### config.mk
export PLATFORM = ihp-sg13g2
export DESIGN_NAME = z_test_unit
export DESIGN_NICKNAME = d
export VERILOG_FILES = /design/src/rtl/z_pkg.sv /design/src/rtl/z_clear_sweep.sv /design/src/rtl/z_test_unit.sv
export SDC_FILE = /design/constraint.sdc
export NUM_CORES = 1
export LEC_CHECK = 0
export BUFFER_PORTS_ARGS = -buffer_cell sg13g2_buf_2
export CORE_ASPECT_RATIO = 1.1
export CORE_MARGIN = 30
export CORE_UTILIZATION = 50
export DETAILED_ROUTE_END_ITERATION = 8
export HOLD_SLACK_MARGIN = 0.03
export PLACE_DENSITY = 0.81
export SLEW_MARGIN = 25
export SYNTH_ARGS = -nofsm -noshare
export SYNTH_HDL_FRONTEND = slang
export SYNTH_SLANG_ARGS = --single-unit
export TNS_END_PERCENT = 20
### constraint.sdc
create_clock -name clk_i -period 10.3 [get_ports clk_i]
set_input_delay 1.545 -clock clk_i [delete_from_list [all_inputs] [get_ports clk_i]]
set_output_delay 1.545 -clock clk_i [all_outputs]
set_load 0.01 [all_outputs]
### src/rtl/z_pkg.sv
// -----------------------------------------------------------------------------
// z_pkg
// Shared definitions for the depth-test stage: state encoding, default depth
// width, default clear value, counter width and a saturating-increment helper.
// -----------------------------------------------------------------------------
package z_pkg;

  // Default depth width; must match the z-buffer data width.
  localparam int unsigned Z_W_DEF = 16;

  // Depth written by the clear sweep: all ones is the farthest depth.
  localparam logic [Z_W_DEF-1:0] CLEAR_VAL_DEF = {Z_W_DEF{1'b1}};

  // Statistics counter width.
  localparam int unsigned CNT_W = 32;

  // FSM state encoding.
  typedef logic [2:0] state_t;
  localparam state_t ST_IDLE = 3'd0;
  localparam state_t ST_RD   = 3'd1;
  localparam state_t ST_CMP  = 3'd2;
  localparam state_t ST_OUT  = 3'd3;
  localparam state_t ST_CLR  = 3'd4;

  // Increment that sticks at all-ones instead of wrapping back to zero.
  function automatic logic [CNT_W-1:0] sat_inc(input logic [CNT_W-1:0] v);
    logic [CNT_W-1:0] r;
    if (&v) begin
      r = v;
    end else begin
      r = v + 32'd1;
    end
    return r;
  endfunction

endpackage

### src/rtl/z_clear_sweep.sv
// -----------------------------------------------------------------------------
// z_clear_sweep
// Address generator for the z-buffer clear. Once started, it walks the index
// from 0 to SIZE-1, one entry per cycle, holding busy high for exactly SIZE
// cycles, then pulses done for one cycle. A start request while busy is
// ignored.
//
// Ports
//   clk_i    in   1       system clock
//   rst_i    in   1       asynchronous, active-high reset (aborts any sweep)
//   start_i  in   1       start request, honoured only while not busy
//   idx_o    out  ADDR_W  entry being cleared this cycle
//   busy_o   out  1       sweep in progress (registered)
//   done_o   out  1       one-cycle pulse after the last entry (registered)
//   last_o   out  1       this cycle writes the final entry
// -----------------------------------------------------------------------------
module z_clear_sweep
  import z_pkg::*;
#(
  parameter int unsigned SIZE   = 49152,
  parameter int unsigned ADDR_W = $clog2(SIZE)
) (
  input  logic              clk_i,
  input  logic              rst_i,
  input  logic              start_i,
  output logic [ADDR_W-1:0] idx_o,
  output logic              busy_o,
  output logic              done_o,
  output logic              last_o
);

  localparam logic [ADDR_W-1:0] LAST_IDX = ADDR_W'(SIZE - 1);
  localparam logic [ADDR_W-1:0] IDX_ONE  = ADDR_W'(1);

  logic [ADDR_W-1:0] idx_q;
  logic              busy_q;
  logic              done_q;
  logic              last_s;

  // Final entry of the sweep is being written this cycle.
  always_comb begin
    last_s = busy_q & (idx_q == LAST_IDX);
  end

  // Index counter with busy/done generation.
  always_ff @(posedge clk_i or posedge rst_i) begin
    if (rst_i) begin
      idx_q  <= {ADDR_W{1'b0}};
      busy_q <= 1'b0;
      done_q <= 1'b0;
    end else begin
      done_q <= 1'b0;
      if (busy_q) begin
        if (last_s) begin
          busy_q <= 1'b0;
          done_q <= 1'b1;
          idx_q  <= {ADDR_W{1'b0}};
        end else begin
          idx_q  <= idx_q + IDX_ONE;
        end
      end else if (start_i) begin
        busy_q <= 1'b1;
        idx_q  <= {ADDR_W{1'b0}};
      end else begin
        idx_q  <= idx_q;
      end
    end
  end

  assign idx_o  = idx_q;
  assign busy_o = busy_q;
  assign done_o = done_q;
  assign last_o = last_s;

endmodule

### src/rtl/z_test_unit.sv
// -----------------------------------------------------------------------------
// z_test_unit
// Per-fragment depth test stage. Owns the single port of the z-buffer BRAM.
// A fragment accepted in IDLE has its address registered onto the z-buffer
// port (RD); the stored depth comes back the cycle after (CMP) and is compared
// against the fragment depth. A strictly nearer fragment writes its depth in
// that same CMP cycle and is then offered downstream (OUT) until accepted; any
// other fragment is dropped. A clear request sweeps every entry to CLEAR_VAL.
//
// Ports
//   clk_i          in   1        system clock
//   rst_i          in   1        asynchronous, active-high reset
//   clear_start_i  in   1        start clear sweep (honoured only in IDLE)
//   clear_busy_o   out  1        sweep running
//   clear_done_o   out  1        one-cycle pulse after the last clear write
//   frag_valid_i   in   1        upstream fragment valid
//   frag_ready_o   out  1        upstream ready
//   frag_addr_i    in   ADDR_W   fragment pixel address
//   frag_z_i       in   Z_W      fragment depth (smaller = nearer)
//   frag_color_i   in   COLOR_W  fragment colour
//   out_valid_o    out  1        passed fragment valid, held until out_ready_i
//   out_ready_i    in   1        downstream ready
//   out_addr_o     out  ADDR_W   passed pixel address
//   out_color_o    out  COLOR_W  passed colour
//   zb_we_o        out  1        z-buffer write enable
//   zb_addr_o      out  ADDR_W   z-buffer address
//   zb_data_o      out  Z_W      z-buffer write data
//   zb_q_i         in   Z_W      z-buffer read data (one cycle after address)
//   pass_cnt_o     out  32       passed fragments, saturating
//   fail_cnt_o     out  32       rejected fragments, saturating
// -----------------------------------------------------------------------------
module z_test_unit
  import z_pkg::*;
#(
  parameter int unsigned     SIZE      = 49152,
  parameter int unsigned     ADDR_W    = $clog2(SIZE),
  parameter int unsigned     Z_W       = Z_W_DEF,
  parameter int unsigned     COLOR_W   = 16,
  parameter logic [Z_W-1:0]  CLEAR_VAL = {Z_W{1'b1}}
) (
  input  logic               clk_i,
  input  logic               rst_i,
  input  logic               clear_start_i,
  output logic               clear_busy_o,
  output logic               clear_done_o,
  input  logic               frag_valid_i,
  output logic               frag_ready_o,
  input  logic [ADDR_W-1:0]  frag_addr_i,
  input  logic [Z_W-1:0]     frag_z_i,
  input  logic [COLOR_W-1:0] frag_color_i,
  output logic               out_valid_o,
  input  logic               out_ready_i,
  output logic [ADDR_W-1:0]  out_addr_o,
  output logic [COLOR_W-1:0] out_color_o,
  output logic               zb_we_o,
  output logic [ADDR_W-1:0]  zb_addr_o,
  output logic [Z_W-1:0]     zb_data_o,
  input  logic [Z_W-1:0]     zb_q_i,
  output logic [CNT_W-1:0]   pass_cnt_o,
  output logic [CNT_W-1:0]   fail_cnt_o
);

  state_t             state_q;
  state_t             state_d;

  logic [ADDR_W-1:0]  addr_q;
  logic [Z_W-1:0]     frag_z_q;
  logic [COLOR_W-1:0] color_q;
  logic [ADDR_W-1:0]  zb_addr_q;
  logic               out_valid_q;
  logic [CNT_W-1:0]   pass_cnt_q;
  logic [CNT_W-1:0]   fail_cnt_q;

  logic               frag_ready_s;
  logic               frag_fire_s;
  logic               z_pass_s;
  logic               zb_we_s;
  logic [ADDR_W-1:0]  zb_addr_s;
  logic [Z_W-1:0]     zb_data_s;

  logic               sw_start_s;
  logic [ADDR_W-1:0]  sw_idx_s;
  logic               sw_busy_s;
  logic               sw_done_s;
  logic               sw_last_s;

  // Handshake, clear launch and depth compare (unsigned, strict: ties lose).
  always_comb begin
    frag_fire_s = frag_valid_i & frag_ready_s;
    sw_start_s  = (state_q == ST_IDLE) & clear_start_i;
    z_pass_s    = (frag_z_q < zb_q_i);
  end

  z_clear_sweep #(
    .SIZE   (SIZE),
    .ADDR_W (ADDR_W)
  ) u_sweep (
    .clk_i   (clk_i),
    .rst_i   (rst_i),
    .start_i (sw_start_s),
    .idx_o   (sw_idx_s),
    .busy_o  (sw_busy_s),
    .done_o  (sw_done_s),
    .last_o  (sw_last_s)
  );

  // FSM state register.
  always_ff @(posedge clk_i or posedge rst_i) begin
    if (rst_i) begin
      state_q <= ST_IDLE;
    end else begin
      state_q <= state_d;
    end
  end

  // FSM next-state logic; a clear request beats a simultaneous fragment.
  always_comb begin
    state_d = state_q;
    case (state_q)
      ST_IDLE: begin
        if (clear_start_i) begin
          state_d = ST_CLR;
        end else if (frag_valid_i) begin
          state_d = ST_RD;
        end else begin
          state_d = ST_IDLE;
        end
      end
      ST_RD: begin
        state_d = ST_CMP;
      end
      ST_CMP: begin
        if (z_pass_s) begin
          state_d = ST_OUT;
        end else begin
          state_d = ST_IDLE;
        end
      end
      ST_OUT: begin
        if (out_ready_i) begin
          state_d = ST_IDLE;
        end else begin
          state_d = ST_OUT;
        end
      end
      ST_CLR: begin
        if (sw_last_s) begin
          state_d = ST_IDLE;
        end else begin
          state_d = ST_CLR;
        end
      end
      default: begin
        state_d = ST_IDLE;
      end
    endcase
  end

  // FSM outputs: upstream ready and the z-buffer port. The write in CMP is
  // combinational on zb_q_i so it lands in the compare cycle itself.
  always_comb begin
    frag_ready_s = 1'b0;
    zb_we_s      = 1'b0;
    zb_addr_s    = zb_addr_q;
    zb_data_s    = frag_z_q;
    case (state_q)
      ST_IDLE: begin
        frag_ready_s = ~clear_start_i;
      end
      ST_RD: begin
        zb_we_s = 1'b0;
      end
      ST_CMP: begin
        if (z_pass_s) begin
          zb_we_s = 1'b1;
        end else begin
          zb_we_s = 1'b0;
        end
      end
      ST_OUT: begin
        zb_we_s = 1'b0;
      end
      ST_CLR: begin
        zb_we_s   = 1'b1;
        zb_addr_s = sw_idx_s;
        zb_data_s = CLEAR_VAL;
      end
      default: begin
        frag_ready_s = 1'b0;
      end
    endcase
  end

  // Fragment latch and z-buffer address holding register. The address tracks
  // the sweep index during CLR so it keeps the last value once the sweep ends.
  always_ff @(posedge clk_i or posedge rst_i) begin
    if (rst_i) begin
      addr_q    <= {ADDR_W{1'b0}};
      frag_z_q  <= {Z_W{1'b0}};
      color_q   <= {COLOR_W{1'b0}};
      zb_addr_q <= {ADDR_W{1'b0}};
    end else if (frag_fire_s) begin
      addr_q    <= frag_addr_i;
      frag_z_q  <= frag_z_i;
      color_q   <= frag_color_i;
      zb_addr_q <= frag_addr_i;
    end else if (state_q == ST_CLR) begin
      zb_addr_q <= sw_idx_s;
    end else begin
      zb_addr_q <= zb_addr_q;
    end
  end

  // Downstream valid: high exactly while the FSM sits in OUT.
  always_ff @(posedge clk_i or posedge rst_i) begin
    if (rst_i) begin
      out_valid_q <= 1'b0;
    end else begin
      out_valid_q <= (state_d == ST_OUT);
    end
  end

  // Pass/fail statistics, updated once per compare.
  always_ff @(posedge clk_i or posedge rst_i) begin
    if (rst_i) begin
      pass_cnt_q <= {CNT_W{1'b0}};
      fail_cnt_q <= {CNT_W{1'b0}};
    end else if (state_q == ST_CMP) begin
      if (z_pass_s) begin
        pass_cnt_q <= sat_inc(pass_cnt_q);
      end else begin
        fail_cnt_q <= sat_inc(fail_cnt_q);
      end
    end else begin
      pass_cnt_q <= pass_cnt_q;
      fail_cnt_q <= fail_cnt_q;
    end
  end

  // Ready is forced low while reset is held so nothing looks accepted.
  assign frag_ready_o = frag_ready_s & ~rst_i;
  assign clear_busy_o = sw_busy_s;
  assign clear_done_o = sw_done_s;
  assign out_valid_o  = out_valid_q;
  assign out_addr_o   = addr_q;
  assign out_color_o  = color_q;
  assign zb_we_o      = zb_we_s;
  assign zb_addr_o    = zb_addr_s;
  assign zb_data_o    = zb_data_s;
  assign pass_cnt_o   = pass_cnt_q;
  assign fail_cnt_o   = fail_cnt_q;

endmodule

### ihp-sg13g2_excerpts/config.mk
# Excerpt of ihp-sg13g2/config.mk
# A value set with ?= is a default, which the design's own settings replace.
export DONT_USE_CELLS += \
sg13g2_lgcp_1 \
sg13g2_sighold \
sg13g2_slgcp_1 \
sg13g2_dfrbp_2
export CORE_MARGIN ?= 17.5
export PLACE_DENSITY ?= 0.65
export MIN_ROUTING_LAYER    ?= Metal2
export MAX_ROUTING_LAYER    ?= Metal5
### ihp-sg13g2_excerpts/tech.lef
# Excerpt of ihp-sg13g2/lef/sg13g2_tech.lef
LAYER Metal1
  TYPE ROUTING ;
  DIRECTION HORIZONTAL ;
  PITCH 0.42 ;
  WIDTH 0.16 ;
END Metal1
LAYER Metal2
  TYPE ROUTING ;
  DIRECTION VERTICAL ;
  PITCH 0.48 ;
  WIDTH 0.20 ;
END Metal2
LAYER Metal3
  TYPE ROUTING ;
  DIRECTION HORIZONTAL ;
  PITCH 0.42 ;
  WIDTH 0.20 ;
END Metal3
LAYER Metal4
  TYPE ROUTING ;
  DIRECTION VERTICAL ;
  PITCH 0.48 ;
  WIDTH 0.20 ;
END Metal4
LAYER Metal5
  TYPE ROUTING ;
  DIRECTION HORIZONTAL ;
  PITCH 0.42 ;
  WIDTH 0.20 ;
END Metal5
# Excerpt of ihp-sg13g2/lef/sg13g2_stdcell.lef
SITE CoreSite
  CLASS CORE ;
  SIZE 0.48 BY 3.78 ;
END CoreSite
### ihp-sg13g2_excerpts/setRC.tcl
# Excerpt of ihp-sg13g2/setRC.tcl
# kohm/um and pF/um, for estimates until the routed wires are extracted.
set_layer_rc -layer Metal2 -resistance 2.53519E-03 -capacitance 1.69121E-04
set_layer_rc -layer Metal3 -resistance 1.54329E-03 -capacitance 1.82832E-04
set_layer_rc -layer Metal4 -resistance 6.31424E-04 -capacitance 1.66454E-04
set_layer_rc -layer Metal5 -resistance 6.84051E-04 -capacitance 8.57431E-05
set_wire_rc -signal -resistance 2.07259E-03 -capacitance 1.73072E-04
set_wire_rc -clock -resistance 2.48603E-03 -capacitance 1.44812E-04
### ihp-sg13g2_excerpts/cells.lib
/* Excerpt of the cell library that the flow read, with its values unchanged. It holds, for a
   selection of cell families, the type with the most instances after synthesis (run 1). It also
   covers part of the worst setup path after layout (run 1). Delay tables are given for some arcs of
   that path, cut to the rows and columns near its slews and loads. Of an arc's conditions, only
   those that set its delay on the path are kept. Everything else is left out. */
/* ihp-sg13g2/lib/sg13g2_stdcell_typ_1p20V_25C.lib */
library (sg13g2_stdcell_typ_1p20V_25C) {
  delay_model : table_lookup;
  capacitive_load_unit (1,pf);
  leakage_power_unit : "1pW";
  time_unit : "1ns";
  voltage_unit : "1V";
  nom_temperature : 25;
  nom_voltage : 1.2;
  operating_conditions (sg13g2_stdcell_typ_1p20V_25C) {
    process : 1;
    temperature : 25;
    voltage : 1.2;
  }
  lu_table_template (TIMING_DELAY_7x7ds1) {
    variable_1 : input_net_transition;
    variable_2 : total_output_net_capacitance;
  }
  cell (sg13g2_a221oi_1) {
    area : 14.5152;
    pin (Y) {
      direction : "output";
      function : "!((A1*A2)+(B1*B2)+C1)";
      timing () {
        related_pin : "B2";
        timing_sense : negative_unate;
        timing_type : combinational;
        when : "(A1 * !A2 * B1 * !C1)";
        cell_rise (TIMING_DELAY_7x7ds1) {
          index_1 ("0.0186, 0.0966");
          index_2 ("0.001, 0.0234");
          values ( \
            "0.107336, 0.3069", \
            "0.136267, 0.33759" \
          );
        }
      }
    }
    pin (A1) {
      direction : "input";
      capacitance : 0.00296655;
    }
    pin (A2) {
      direction : "input";
      capacitance : 0.00300247;
    }
    pin (B1) {
      direction : "input";
      capacitance : 0.00292453;
    }
    pin (B2) {
      direction : "input";
      capacitance : 0.00302059;
    }
    pin (C1) {
      direction : "input";
      capacitance : 0.0028559;
    }
  }
  cell (sg13g2_a22oi_1) {
    area : 10.8486;
    pin (Y) {
      direction : "output";
      function : "!((A1*A2)+(B1*B2))";
      timing () {
        related_pin : "B2";
        timing_sense : negative_unate;
        timing_type : combinational;
        when : "(A1 * !A2)";
        cell_fall (TIMING_DELAY_7x7ds1) {
          index_1 ("0.0186, 0.0966, 0.174");
          index_2 ("0.001, 0.0234");
          values ( \
            "0.0346027, 0.128508", \
            "0.0598503, 0.170419", \
            "0.0741788, 0.206527" \
          );
        }
      }
    }
    pin (A1) {
      direction : "input";
      capacitance : 0.00310361;
    }
    pin (A2) {
      direction : "input";
      capacitance : 0.00309569;
    }
    pin (B1) {
      direction : "input";
      capacitance : 0.00303787;
    }
    pin (B2) {
      direction : "input";
      capacitance : 0.00301539;
    }
  }
  cell (sg13g2_buf_2) {
    area : 9.072;
    pin (X) {
      direction : "output";
      function : "A";
      timing () {
        related_pin : "A";
        timing_sense : positive_unate;
        timing_type : combinational;
        cell_fall (TIMING_DELAY_7x7ds1) {
          index_1 ("0.0186, 0.0966, 0.174");
          index_2 ("0.001, 0.0468");
          values ( \
            "0.0610477, 0.122568", \
            "0.0973287, 0.160149", \
            "0.121182, 0.185907" \
          );
        }
      }
    }
    pin (A) {
      direction : "input";
      capacitance : 0.00261926;
    }
  }
  cell (sg13g2_dfrbpq_1) {
    area : 48.9888;
    cell_leakage_power : 510.516;
    pin (Q) {
      direction : "output";
      function : "IQ";
    }
    pin (CLK) {
      direction : "input";
      capacitance : 0.00276968;
    }
    pin (D) {
      direction : "input";
      capacitance : 0.00141962;
    }
    pin (RESET_B) {
      direction : "input";
      capacitance : 0.00508666;
    }
    ff (IQ,IQN) {
      clear : "RESET_B'";
      clocked_on : "CLK";
      next_state : "D";
    }
  }
  cell (sg13g2_mux2_1) {
    area : 18.144;
    cell_leakage_power : 246.339;
    pin (X) {
      direction : "output";
      function : "(!S*A0)+(S*A1)";
    }
    pin (A0) {
      direction : "input";
      capacitance : 0.00278055;
    }
    pin (A1) {
      direction : "input";
      capacitance : 0.00288461;
    }
    pin (S) {
      direction : "input";
      capacitance : 0.00505031;
    }
  }
  cell (sg13g2_nand2_1) {
    area : 7.2576;
    cell_leakage_power : 81.2456;
    pin (Y) {
      direction : "output";
      function : "!(A*B)";
      timing () {
        related_pin : "A";
        timing_sense : negative_unate;
        timing_type : combinational;
        cell_rise (TIMING_DELAY_7x7ds1) {
          index_1 ("0.0966, 0.174");
          index_2 ("0.001, 0.0234, 0.039");
          values ( \
            "0.0437056, 0.129513, 0.174291", \
            "0.0541793, 0.163308, 0.213434" \
          );
        }
        cell_fall (TIMING_DELAY_7x7ds1) {
          index_1 ("0.0186, 0.0966");
          index_2 ("0.001, 0.0234");
          values ( \
            "0.0301493, 0.124142", \
            "0.0529312, 0.165599" \
          );
        }
      }
    }
    pin (A) {
      direction : "input";
      capacitance : 0.00288593;
    }
    pin (B) {
      direction : "input";
      capacitance : 0.00297812;
    }
  }
  cell (sg13g2_nor2b_1) {
    area : 9.072;
    pin (Y) {
      direction : "output";
      function : "!(A+!B_N)";
      timing () {
        related_pin : "B_N";
        timing_sense : positive_unate;
        timing_type : combinational;
        cell_fall (TIMING_DELAY_7x7ds1) {
          index_1 ("0.0186, 0.0966, 0.174");
          index_2 ("0.001, 0.0234");
          values ( \
            "0.0589287, 0.112919", \
            "0.0923238, 0.147495", \
            "0.113054, 0.169206" \
          );
        }
      }
    }
    pin (A) {
      direction : "input";
      capacitance : 0.00292348;
    }
    pin (B_N) {
      direction : "input";
      capacitance : 0.00226593;
    }
  }
  cell (sg13g2_o21ai_1) {
    area : 9.072;
    pin (Y) {
      direction : "output";
      function : "!((A1+A2)*B1)";
      timing () {
        related_pin : "A1";
        timing_sense : negative_unate;
        timing_type : combinational;
        cell_fall (TIMING_DELAY_7x7ds1) {
          index_1 ("0.3294, 0.6408");
          index_2 ("0.001, 0.0234, 0.039");
          values ( \
            "0.11147, 0.254549, 0.329951", \
            "0.137592, 0.328458, 0.419869" \
          );
        }
      }
    }
    pin (A1) {
      direction : "input";
      capacitance : 0.00337155;
    }
    pin (A2) {
      direction : "input";
      capacitance : 0.0033406;
    }
    pin (B1) {
      direction : "input";
      capacitance : 0.00320963;
    }
  }
  cell (sg13g2_xnor2_1) {
    area : 14.5152;
    cell_leakage_power : 194.767;
    pin (Y) {
      direction : "output";
      function : "!(A^B)";
    }
    pin (A) {
      direction : "input";
      capacitance : 0.00562179;
    }
    pin (B) {
      direction : "input";
      capacitance : 0.00508831;
    }
  }
}
# Word level (Yosys, flattened, before mapping)
# Index checks and enable logic that the tools add are counted.
# totals
elab_cells	56
input_bits	69
register_bits	150
# classes
bitwise_logic	9
magnitude_cmp	1
add_sub_neg	3
eq_ne	6
n_reduce_logical	6
mux	20
# op_table
op	count
16-bit 2-to-1 mux	6
32-bit by 1-bit adder with 32-bit output, second input constant	2
32-bit AND reduction	2
16-bit by 1-bit adder with 16-bit output, second input constant	1
16-bit == test, second input constant	1
16-bit < comparator	1
3-bit one-hot mux with 5 select lines	1
3-bit by 2-bit == test with 1-bit output, second input constant	3
1-bit 2-to-1 mux	8
3-bit 2-to-1 mux	2
3-bit AND reduction	2
1-bit NOT	5
1-bit bitwise AND	4
2-bit 2-to-1 mux	2
3-bit by 1-bit == test with 1-bit output, second input constant	1
3-bit == test, second input constant	1
3-bit logical NOT	1
1-bit one-hot mux with 2 select lines	1
2-bit nonzero test	1

# Longest topological paths before layout
# Gate-level depths: netlist (run 1).
# depth
depth_word	5
mapped_depth	11
mapped_depth_nobuf	7

# Modules after synthesis
# Synthesis (run 1) repeated with hierarchy kept, for this count alone.
# hier_totals
cells_unflattened	661
hier_area_um2	13215.8
# by_module_without_submodules
mod	seq_area_each_um2	cells_each	area_per_inst_um2	n_inst
z_test_unit	6466.5	552	11425.1	1
z_clear_sweep	881.8	109	1790.7	1

# Least setup slack after synthesis (run 1)
# OpenSTA, ideal clock, no wires.
# synth_path
kind	in2out
start	input port rst_i
end	output port frag_ready_o
t_required_ns	8.755
n_path_buf	0
path_stages	2
slack_ns	4.683
arrival_time_ns	4.072
cell_sequence	inv_1 and2_1
# synth_between
elab_chain_cells	2
# synth_rtl
item	line	source
start: declaration	z_test_unit.sv:42	input logic rst_i,
1-bit NOT	z_test_unit.sv:241	assign frag_ready_o = frag_ready_s & ~rst_i;
1-bit bitwise AND	z_test_unit.sv:241	
end: declaration	z_test_unit.sv:47	output logic frag_ready_o,
# No other way between the ends.

# Worst setup path in the final report (run 1)
# layout_path
start	input port zb_q_i[0]
end	output port zb_we_o
# layout_between
elab_chain_cells	3
# layout_rtl
item	line	source
start: declaration	z_test_unit.sv:58	input logic [Z_W-1:0] zb_q_i,
16-bit < comparator	z_test_unit.sv:91	z_pass_s = (frag_z_q < zb_q_i);
1-bit 2-to-1 mux	z_test_unit.sv:174	if (z_pass_s) begin
1-bit one-hot mux with 2 select lines	z_test_unit.sv:166	case (state_q)
end: declaration	z_test_unit.sv:55	output logic zb_we_o,
# No other way between the ends.

# Use of the excerpt's cells after synthesis (run 1)
# synth_cells_by_type
cell	count	total_area_um2
dfrbpq_1	150	7348.3
mux2_1	79	1433.4
xnor2_1	54	783.8
nand2_1	43	312.1
o21ai_1	27	244.9
nor2b_1	14	127.0
buf_2	13	117.9
a221oi_1	5	72.6
a22oi_1	5	54.2
other types (22)	286	2745.2
total	676	13239.5

# Worst setup path after layout (run 1), arc by arc
# Extracted parasitics: loads include the wires, and delays are computed at the effective capacitance, not at the whole load.
# layout_path_start
kind	in2out
port_arrival_ns	1.5450
# layout_arcs
cell	pins	edges	input_wire_delay_ns	input_slew_ns	fanout	output_load_pF	cell_delay_ns	out_arrival_ns
buf_2	A to X	fall to fall	0.0001	0.0002	1	0.0028	0.0549	1.6000
nor2b_1	B_N to Y	fall to fall	0.0000	0.0177	2	0.0105	0.0814	1.6815
a221oi_1	B2 to Y	fall to rise	0.0001	0.0469	1	0.0043	0.1473	1.8288
a22oi_1	B2 to Y	rise to fall	0.0000	0.1222	1	0.0082	0.1024	1.9313
a221oi_1	A1 to Y	fall to rise	0.0001	0.0866	5	0.0270	0.3651	2.2966
o21ai_1	A1 to Y	rise to fall	0.0007	0.3885	2	0.0069	0.1566	2.4538
nand2_1	A to Y	fall to rise	0.0001	0.1009	1	0.0040	0.0561	2.5099
nand2_1	A to Y	rise to fall	0.0000	0.0594	1	0.0033	0.0528	2.5627
buf_2	A to X	fall to fall	0.0000	0.0424	1	0.0222	0.1004	2.6632
# layout_path_end
arrival_time_ns	2.6638
t_required_ns	8.7550
slack_ns	6.0912

==> results of run 1 <==
## state kept, by name, summed over array words and instances, names as in the netlist
register        flops
out_addr_o         16
out_valid_o         1
fail_cnt_o         32
u_sweep.idx_o      16
zb_addr_q          16
frag_z_q           16
u_sweep.done_o      1
pass_cnt_o         32
state_q             3
out_color_o        16
u_sweep.busy_o      1
## placed cells by master, fill, tap and decap left out
cell type    n
nor2_1      27
nor3_1      16
nand3b_1     8
nor4_2       2
or2_1        2
xnor2_1     54
and2_1      17
nor4_1       6
nor3_2       1
a22oi_1      5
and4_1      12
mux2_1      79
a221oi_1     5
or4_1        4
o21ai_1     27
buf_16      16
a21o_1       6
a21oi_1     26
nand2b_1    28
buf_2      201
xor2_1       8
nor2b_1     14
nand4_1     27
buf_8       33
buf_1       54
nand2_1     43
inv_1       34
dfrbpq_1   150
or2_2        2
and3_1       3
nand3_1     37
## worst reg2reg max path, stage by stage, from the launching register on
cell	delay, ns
dfrbpq_1	0.23
nand4_1	0.18
or4_1	0.29
nor4_2	0.37
nor4_2	0.11
a22oi_1	0.21
buf_1	0.22
nand3b_1	0.12
xnor2_1	0.09
## cell type report
type,count,area [um^2],area share
clock buffers,49,1500,0.0905
repair buffers,255,2220,0.133
flip-flops and latches,150,7350,0.442
inverters,24,131,0.00786
multi-input cells,459,5370,0.323
clock inverters,10,54.4,0.00327
## cells in the mapped netlist (all sizes together)
master | number | share of area
dfrbpq | 150 | 0.56
and3 | 3 | 0.0029
nand2 | 43 | 0.024
mux2 | 79 | 0.11
nand3b | 8 | 0.0077
o21ai | 27 | 0.019
a21oi | 26 | 0.018
and4 | 12 | 0.013
nor3 | 17 | 0.012
nor2b | 14 | 0.0096
or4 | 4 | 0.0044
inv | 24 | 0.0099
a21o | 6 | 0.0058
or2 | 4 | 0.0030
nor4 | 8 | 0.0082
xor2 | 8 | 0.0088
a221oi | 5 | 0.0055
nand3 | 37 | 0.025
nand2b | 28 | 0.019
a22oi | 5 | 0.0041
and2 | 17 | 0.012
nand4 | 27 | 0.022
buf | 43 | 0.029
xnor2 | 54 | 0.059
nor2 | 27 | 0.015
## final timing paths
path	from	endpoint	slack [ns]	depth (start not counted)
setup / recovery	zb_q_i[0]	zb_we_o	6.09	9
hold / removal	fail_cnt_o[20]	fail_cnt_o[20]	0.28	1
setup reg to reg	fail_cnt_o[1]	fail_cnt_o[15]	8.36	8
hold reg to reg	fail_cnt_o[20]	fail_cnt_o[20]	0.28	1
max in group asynchronous	rst_i	pass_cnt_o[4]	7.66	7
min in group asynchronous	rst_i	zb_addr_q[0]	1.67	3
## per-layer routing
layer | global-route usage | vias to the layer above
Metal1 | - | 3001
Metal3 | 0.120 | 133
Metal5 | 0 | -
Metal2 | 0.189 | 2589
Metal4 | 0.000776 | 0
## stage by stage
stage	hold slack, ns	power (mW)	util	worst slack, ns
after floorplan	0.281	1.23	-	4.68
after global placement	0.278	1.35	0.573	6.08
after detailed placement	0.279	1.36	0.573	6.08
after CTS	0.286	2.03	0.632	6.08
after global routing	0.304	2.09	0.632	5.90
final	0.284	2.01	0.632	6.09
## power by group through the flow
stage | combinational, mW | clock (mW) | sequential [mW]
2_1_floorplan | 0.173 | 0 | 1.06
3_5_place_dp | 0.300 | 0 | 1.06
4_1_cts | 0.302 | 0.666 | 1.06
5_1_grt | 0.325 | 0.693 | 1.07
3_3_place_gp | 0.291 | 0 | 1.06
6_report | 0.297 | 0.659 | 1.06
## kinds of logic after synthesis
family                    count (synthesis)  share of synthesized area
DFF                                     150                      0.555
and+or+nand+nor                         249                      0.178
buffers and inverters                    67                     0.0392
xor gates and xnor gates                 62                     0.0680
AOI/OAI and AO/OA                        69                     0.0517
muxes                                    79                      0.108
==> results.py, run 1 <==
metrics = {
    "status": {
        "status": "finished with violations",
        "violations": "fanout limit",
    },
    "setup_path": {
        "cp_num_buf_inv": 2,
        "crit_chain": "buf_2 -> nor2b_1 -> a221oi_1 -> a22oi_1 -> a221oi_1 -> o21ai_1 -> nand2_1 -> nand2_1 -> buf_2",
        "worst_path_max_delay_cell": "a221oi_1",
        "worst_setup_path_end_kind": "output pin",
        "cp.required_ns": 8.76,
        "crit_fanout": 5,
        "cp_top_family": "compound AO/OA/AOI/OAI gates",
        "path_class": "in -> out",
        "slowest_delay_ns": 0.37,
        "crit_arrival_ns": 2.66,
        "crit_path_start_kind": "primary input",
    },
    "sta": {
        "drv_slew": 0,
        "rsz0062_at_grt": "no",
        "slew_headroom": 0.845,
        "max_freq_mhz": 238,
        "setup_viol": 0,
        "hold_viol_final": 0,
        "skew_ns": 0.00949,
        "drv_fanout": 1,
        "fin_setup_tns_ns": 0,
        "period_share": 0.409,
        "worst_pin_slew_ns": 0.390,
        "period_needed_ns": 4.21,
    },
    "routing": {
        "drt_first_pass_iters": 4,
        "wl_per_cell_um": 30.4,
        "wl_metal4_um": 795,
        "vias": 5723,
        "drt_iter0_markers": 285,
        "drc": 0,
        "via_per_inst": 6.04,
        "wirelength_mm": 28.8,
        "route.metal3.wl_mm": 12.7,
        "ant_nets": 0,
        "metal2Wirelength_mm": 15.3,
        "top_layer": "Metal4",
    },
    "placed_design": {
        "io_buffer_count": 201,
        "placed_cell_area_um2": 15100,
        "gp_congestion": 0.584,
        "hpwl_mm": 22.9,
        "place_inst": 888,
    },
    "final_layout": {
        "fin_cells": 947,
        "final_area_um2": 16600,
        "layout-drive-gt1-share": 0.269,
        "area_delta_synth_final_pct": 25.6,
        "fillers": 1266,
        "nets": 1008,
        "diodes": 0,
    },
    "power_and_ir_drop": {
        "cellInternalPower_mw": 1.61,
        "pwr-share-comb": 0.148,
        "ir_worst_vdd_mv": 2.81,
        "powerDensity_nw_per_um2": 121,
        "pwr-share-seq": 0.525,
        "switching_share": 0.200,
        "switching_power_uw": 402,
        "p_leak_nw": 731,
        "power.share.clock": 0.327,
    },
    "clocking": {
        "cts_resized": 0,
        "cts.clk_slew.worst_paths_ns": 0.02,
        "cts_tree": "built",
        "cts-buffers-inserted": 49,
        "clk_path_buf_depth": 3,
        "cts_setup_buffers": 0,
        "root_buffer": "buf_8",
        "clk-insertion-delay-late_ns": 0.37,
        "cts.sinks": 150,
        "htreeDepth": 5,
        "hold_buffers": 0,
    },
    "synth": {
        "yosysSeqAreaShare": 0.555,
        "syn_area_per_cell_um2": 19.6,
        "syn_inst": 676,
        "synth_cell_type_count": 31,
        "yosysWarnings": 1,
        "synth_area_um2": 13200,
        "ys_ff_latch": 150,
        "synth_nets": 745,
    },
    "floorplanning": {
        "io_pins": 202,
        "coreArea_um2": 26300,
        "die_area_um2": 49600,
        "die_h_um": 231,
        "tap_cells": 0,
        "rows": 45,
        "start_util": 0.504,
        "fp.dieW_um": 215,
    },
    "global_routing": {
        "grt_usage": 0.0759,
        "grt_pass1_wl_mm": 42.8,
        "grt_overflow_total": 0,
        "grt_max_degree": 17,
        "grt_pass1_vias": 5935,
        "antenna_found_initial": 0,
    },
    "job": {
        "maxCapViolCount": 0,
    },
    "min_path": {
        "hold_class": "reg -> reg",
    },
}
Power figures use the tool's default switching activity.
==> inputs of run 2 (changes only) <==
clock period = 4.4 ns   (was 10.3 ns; I/O delays follow)
==> results.py, run 2 (synthesis gave the netlist of run 1 again) <==
metrics = {
    "sta": {
        "worst_pin_slew_ns": 0.440,
        "rsz0062_at_grt": "no",
        "worst_slack_ns": 1.75,
        "hold_viol_final": 0,
        "slew_headroom": 0.825,
        "period_share": 0.603,
        "fin_setup_tns_ns": 0,
        "period_needed_ns": 2.65,
        "drv_slew": 0,
        "setup_viol": 0,
        "skew_ns": 0.00470,
        "max_freq_mhz": 377,
        "drv_fanout": 1,
    },
    "global_routing": {
        "antenna_found_initial": 0,
        "grt_overflow_total": 0,
        "grt_pass1_wl_mm": 43.1,
        "grt_max_degree": 17,
        "grt_usage": 0.0763,
        "grt_pass1_vias": 5981,
    },
    "setup_path": {
        "crit_arrival_ns": 1.99,
        "reg2reg_slack_ns": 2.47,
        "timing.rr.end": "pass_cnt_o[3]",
        "crit_path_start_kind": "primary input",
        "crit_fanout": 7,
        "worst_setup_path_end_kind": "output pin",
        "r2r-start": "frag_z_q[9]",
        "cp.required_ns": 3.74,
        "path_class": "in -> out",
        "reg2reg_depth": 9,
    },
    "power_and_ir_drop": {
        "p_leak_nw": 731,
        "powerDensity_nw_per_um2": 283,
        "ir_worst_vdd_mv": 3.59,
        "p_total_mw": 4.71,
    },
    "min_path": {
        "whs_path_depth": 1,
        "hold_path_end": "fail_cnt_o[29]",
        "hold_start": "fail_cnt_o[29]",
        "hold_class": "reg -> reg",
    },
    "floorplanning": {
        "fp.dieW_um": 215,
        "rows": 45,
        "coreArea_um2": 26300,
        "tap_cells": 0,
        "io_pins": 202,
        "die_area_um2": 49600,
        "start_util": 0.504,
        "die_h_um": 231,
    },
    "placed_design": {
        "gp_congestion": 0.582,
        "hpwl_mm": 22.8,
        "dp_worst_setup_slack_ns": 1.76,
        "io_buffer_count": 201,
        "placed_cell_area_um2": 15100,
    },
    "routing": {
        "via_per_inst": 6.12,
        "drt_iter0_markers": 343,
        "wl_metal4_um": 517,
        "route.metal3.wl_mm": 12.9,
        "ant_nets": 0,
        "wl_per_cell_um": 30.3,
        "vias": 5793,
        "wirelength_mm": 28.7,
        "drt_first_pass_iters": 4,
        "metal2Wirelength_mm": 15.3,
        "drc": 0,
    },
    "final_layout": {
        "layout_commonest_cell": "buf_2",
        "diodes": 0,
        "final_area_um2": 16600,
        "fillers": 1272,
        "layout-drive-gt1-share": 0.269,
        "nets": 1008,
        "area_delta_synth_final_pct": 25.6,
        "most-common-layout-cells": "buf_2 (201), dfrbpq_1 (150), mux2_1 (79), xnor2_1 (54), buf_1 (54)",
    },
    "status": {
        "status": "finished with violations",
        "violations": "fanout limit",
    },
    "clocking": {
        "cts_tree": "built",
        "cts.sinks": 150,
        "htreeDepth": 5,
        "cts.clk_slew.worst_paths_ns": 0.02,
        "cts-buffers-inserted": 49,
        "cts_setup_buffers": 0,
        "clk_path_buf_depth": 3,
        "cts_resized": 0,
        "clk-insertion-delay-late_ns": 0.37,
        "root_buffer": "buf_8",
        "hold_buffers": 0,
    },
    "job": {
        "maxCapViolCount": 0,
    },
}
run 2: area by class of cell:
type                            instances  area [um^2]  area share
Sequential cell                       150         7350       0.442
Multi-Input combinational cell        459         5370       0.323
Timing Repair Buffer                  255         2220       0.133
Clock buffer                           49         1500      0.0905
Inverter                               24          131     0.00786
Clock inverter                         10         54.4     0.00327
run 2: worst max-delay path, cell delays in order:
cell      delay, ns
buf_2          0.06
nand2b_1       0.10
o21ai_1        0.12
a221oi_1       0.10
a221oi_1       0.41
o21ai_1        0.31
nand2_1        0.07
nand2_1        0.06
buf_2          0.10
run 2: through the flow:
step                 util  hold slack, ns  cells
floorplan               -           0.281    676
global placement    0.573           0.277    888
detailed placement  0.573           0.281    888
CTS                 0.632           0.288    947
global route        0.632           0.307    947
finish              0.632           0.288    947
run 2: worst max-delay path by stage:
stage	cells after the start	startpoint	to	slack, ns
floorplan	2	rst_i	frag_ready_o	0.55
global placement	9	zb_q_i[0]	zb_we_o	1.81
detailed placement	9	zb_q_i[2]	zb_we_o	1.76
CTS	9	zb_q_i[2]	zb_we_o	1.75
global route	9	zb_q_i[0]	zb_we_o	1.61
finish	9	zb_q_i[2]	zb_we_o	1.75
run 2: layer usage:
| layer | part of all wire | vias up | GRT usage |
|---|---|---|---|
| Metal1 | - | 3002 | - |
| Metal2 | 0.53 | 2677 | 0.188 |
| Metal3 | 0.45 | 108 | 0.123 |
| Metal4 | 0.018 | 6 | 0 |
| Metal5 | 0.00052 | - | 0 |
run 2: where the power goes:
group	internal (mW)	switching, mW	total [mW]
clock	1.08	0.465	1.55
sequential	2.31	0.162	2.47
combinational	0.376	0.313	0.689
==> inputs of run 3 (changes only) <==
clock period = 2.65 ns   (was 4.4 ns; I/O delays follow)
==> results.py, run 3 (synthesis gave the netlist of run 1 again) <==
metrics = {
    "status": {
        "status": "finished with violations",
        "violations": "fanout limit",
    },
    "sta": {
        "rsz0062_at_grt": "no",
        "hold_slack_ns": 0.224,
        "period_needed_ns": 2.14,
        "setup_viol": 0,
        "max_freq_mhz": 466,
        "period_share": 0.809,
        "drv_fanout": 1,
        "drv_slew": 0,
        "skew_ns": 0.00711,
        "hold_viol_final": 0,
        "worst_pin_slew_ns": 0.505,
        "fin_setup_tns_ns": 0,
        "slew_headroom": 0.799,
    },
    "routing": {
        "route.metal3.wl_mm": 12.8,
        "vias": 5780,
        "wirelength_mm": 28.9,
        "drc": 0,
        "via_per_inst": 6.10,
        "ant_nets": 0,
        "metal2Wirelength_mm": 15.4,
        "wl_metal4_um": 801,
        "drt_iter0_markers": 273,
        "wl_per_cell_um": 30.6,
        "drt_first_pass_iters": 4,
        "top_layer": "Metal4",
    },
    "clocking": {
        "root_buffer": "buf_8",
        "hold_buffers": 0,
        "htreeDepth": 5,
        "cts.clk_slew.worst_paths_ns": 0.03,
        "clk_path_buf_depth": 3,
        "cts_tree": "built",
        "cts_resized": 0,
        "clk-insertion-delay-late_ns": 0.37,
        "cts-buffers-inserted": 49,
        "cts.sinks": 150,
        "cts_setup_buffers": 0,
    },
    "final_layout": {
        "area_delta_synth_final_pct": 25.6,
        "layout-drive-gt1-share": 0.272,
        "fin_cells": 947,
        "diodes": 0,
        "layout_commonest_cell": "buf_2",
        "final_area_um2": 16600,
        "nets": 1008,
        "fin_util": 0.633,
        "fillers": 1270,
        "most-common-layout-cells": "buf_2 (203), dfrbpq_1 (150), mux2_1 (79), xnor2_1 (54), buf_1 (52)",
    },
    "global_routing": {
        "grt_max_degree": 17,
        "grt_pass1_vias": 5819,
        "grt_overflow_total": 0,
        "antenna_found_initial": 0,
        "grt_usage": 0.0769,
        "grt_pass1_wl_mm": 43.4,
    },
    "setup_path": {
        "slowest_delay_ns": 0.45,
        "crit_path_start_kind": "flip-flop",
        "crit_arrival_ns": 1.75,
        "crit_chain": "inv_1 -> a221oi_1 -> a22oi_1 -> a221oi_1 -> o21ai_1 -> nand2_1 -> nand2_1 -> buf_2",
        "cp.required_ns": 2.25,
        "path_class": "reg -> out",
        "worst_setup_path_end_kind": "output pin",
        "worst_path_max_delay_cell": "a221oi_1",
        "crit_fanout": 5,
    },
    "power_and_ir_drop": {
        "cellInternalPower_mw": 6.26,
        "switching_share": 0.201,
        "ir_worst_vdd_mv": 7.00,
        "pwr-share-comb": 0.148,
        "switching_power_mw": 1.57,
        "pwr-share-seq": 0.524,
        "p_leak_nw": 730,
        "power.share.clock": 0.328,
        "powerDensity_nw_per_um2": 471,
    },
    "placed_design": {
        "io_buffer_count": 201,
        "placed_cell_area_um2": 15100,
        "place_inst": 888,
        "hpwl_mm": 23.1,
        "gp_congestion": 0.588,
    },
    "min_path": {
        "hold_class": "in -> reg",
    },
    "floorplanning": {
        "start_util": 0.504,
        "fp.dieW_um": 215,
        "die_area_um2": 49600,
        "rows": 45,
        "tap_cells": 0,
        "io_pins": 202,
        "coreArea_um2": 26300,
        "die_h_um": 231,
    },
    "job": {
        "maxCapViolCount": 0,
    },
}
==> run 3: cell types whose count changed in the layout (fill, tap and decap cells not counted) <==
cell,change
buf_2,+2
buf_1,-2
inv_1,-1
inv_2,+1
==> run 3: layout make-up <==
type                       instances  area (um^2)  area share
timing repair buffer             255         2220       0.133
inverter                          24          132     0.00796
sequential                       150         7350       0.442
multi-input combinational        459         5370       0.323
clock inverter                    10         54.4     0.00327
clock buffer                      49         1500      0.0904
==> run 3: final timing paths <==
| kind | endpoint | slack (ns) | cells after the start | start |
|---|---|---|---|---|
| worst max-delay path | zb_we_o | 0.51 | 8 | frag_z_q[3] |
| worst min-delay path | frag_z_q[11] | 0.22 | 2 | frag_z_i[11] |
| worst max register to register | fail_cnt_o[24] | 0.68 | 9 | frag_z_q[3] |
| worst min register to register | fail_cnt_o[20] | 0.28 | 1 | fail_cnt_o[20] |
| max in group asynchronous | zb_addr_q[11] | 1.58 | 5 | rst_i |
| min in group asynchronous | u_sweep.idx_o[1] | 0.33 | 2 | rst_i |
==> run 3: metrics by stage <==
| step | total power [mW] | setup WS (ns) |
|---|---|---|
| after CTS | 7.88 | 0.508 |
| final | 7.83 | 0.506 |
| after floorplan | 4.77 | 0.487 |
| after detailed placement | 5.30 | 0.508 |
| after global routing | 8.14 | 0.332 |
| after global placement | 5.26 | 0.560 |
==> run 3: power by group through the flow <==
stage	clock network [mW]	logic [mW]	registers [mW]
6_report	2.57	1.15	4.11
5_1_grt	2.70	1.27	4.17
4_1_cts	2.59	1.17	4.11
3_5_place_dp	0	1.17	4.13
3_3_place_gp	0	1.14	4.12
2_1_floorplan	0	0.673	4.10
==> run 3: layer usage <==
| layer | global-route usage | vias to the layer above |
|---|---|---|
| Metal4 | 0.00112 | 0 |
| Metal3 | 0.122 | 108 |
| Metal1 | - | 3006 |
| Metal2 | 0.191 | 2666 |
| Metal5 | 0 | - |
==> run 3: worst max-delay path, delay by kind of cell (launching register included) <==
kind | cells | cell delay (ns)
AOI/OAI and AO/OA | 4 | 0.90
and+or+nand+nor | 2 | 0.12
buffers and inverters | 2 | 0.18
DFF | 1 | 0.18
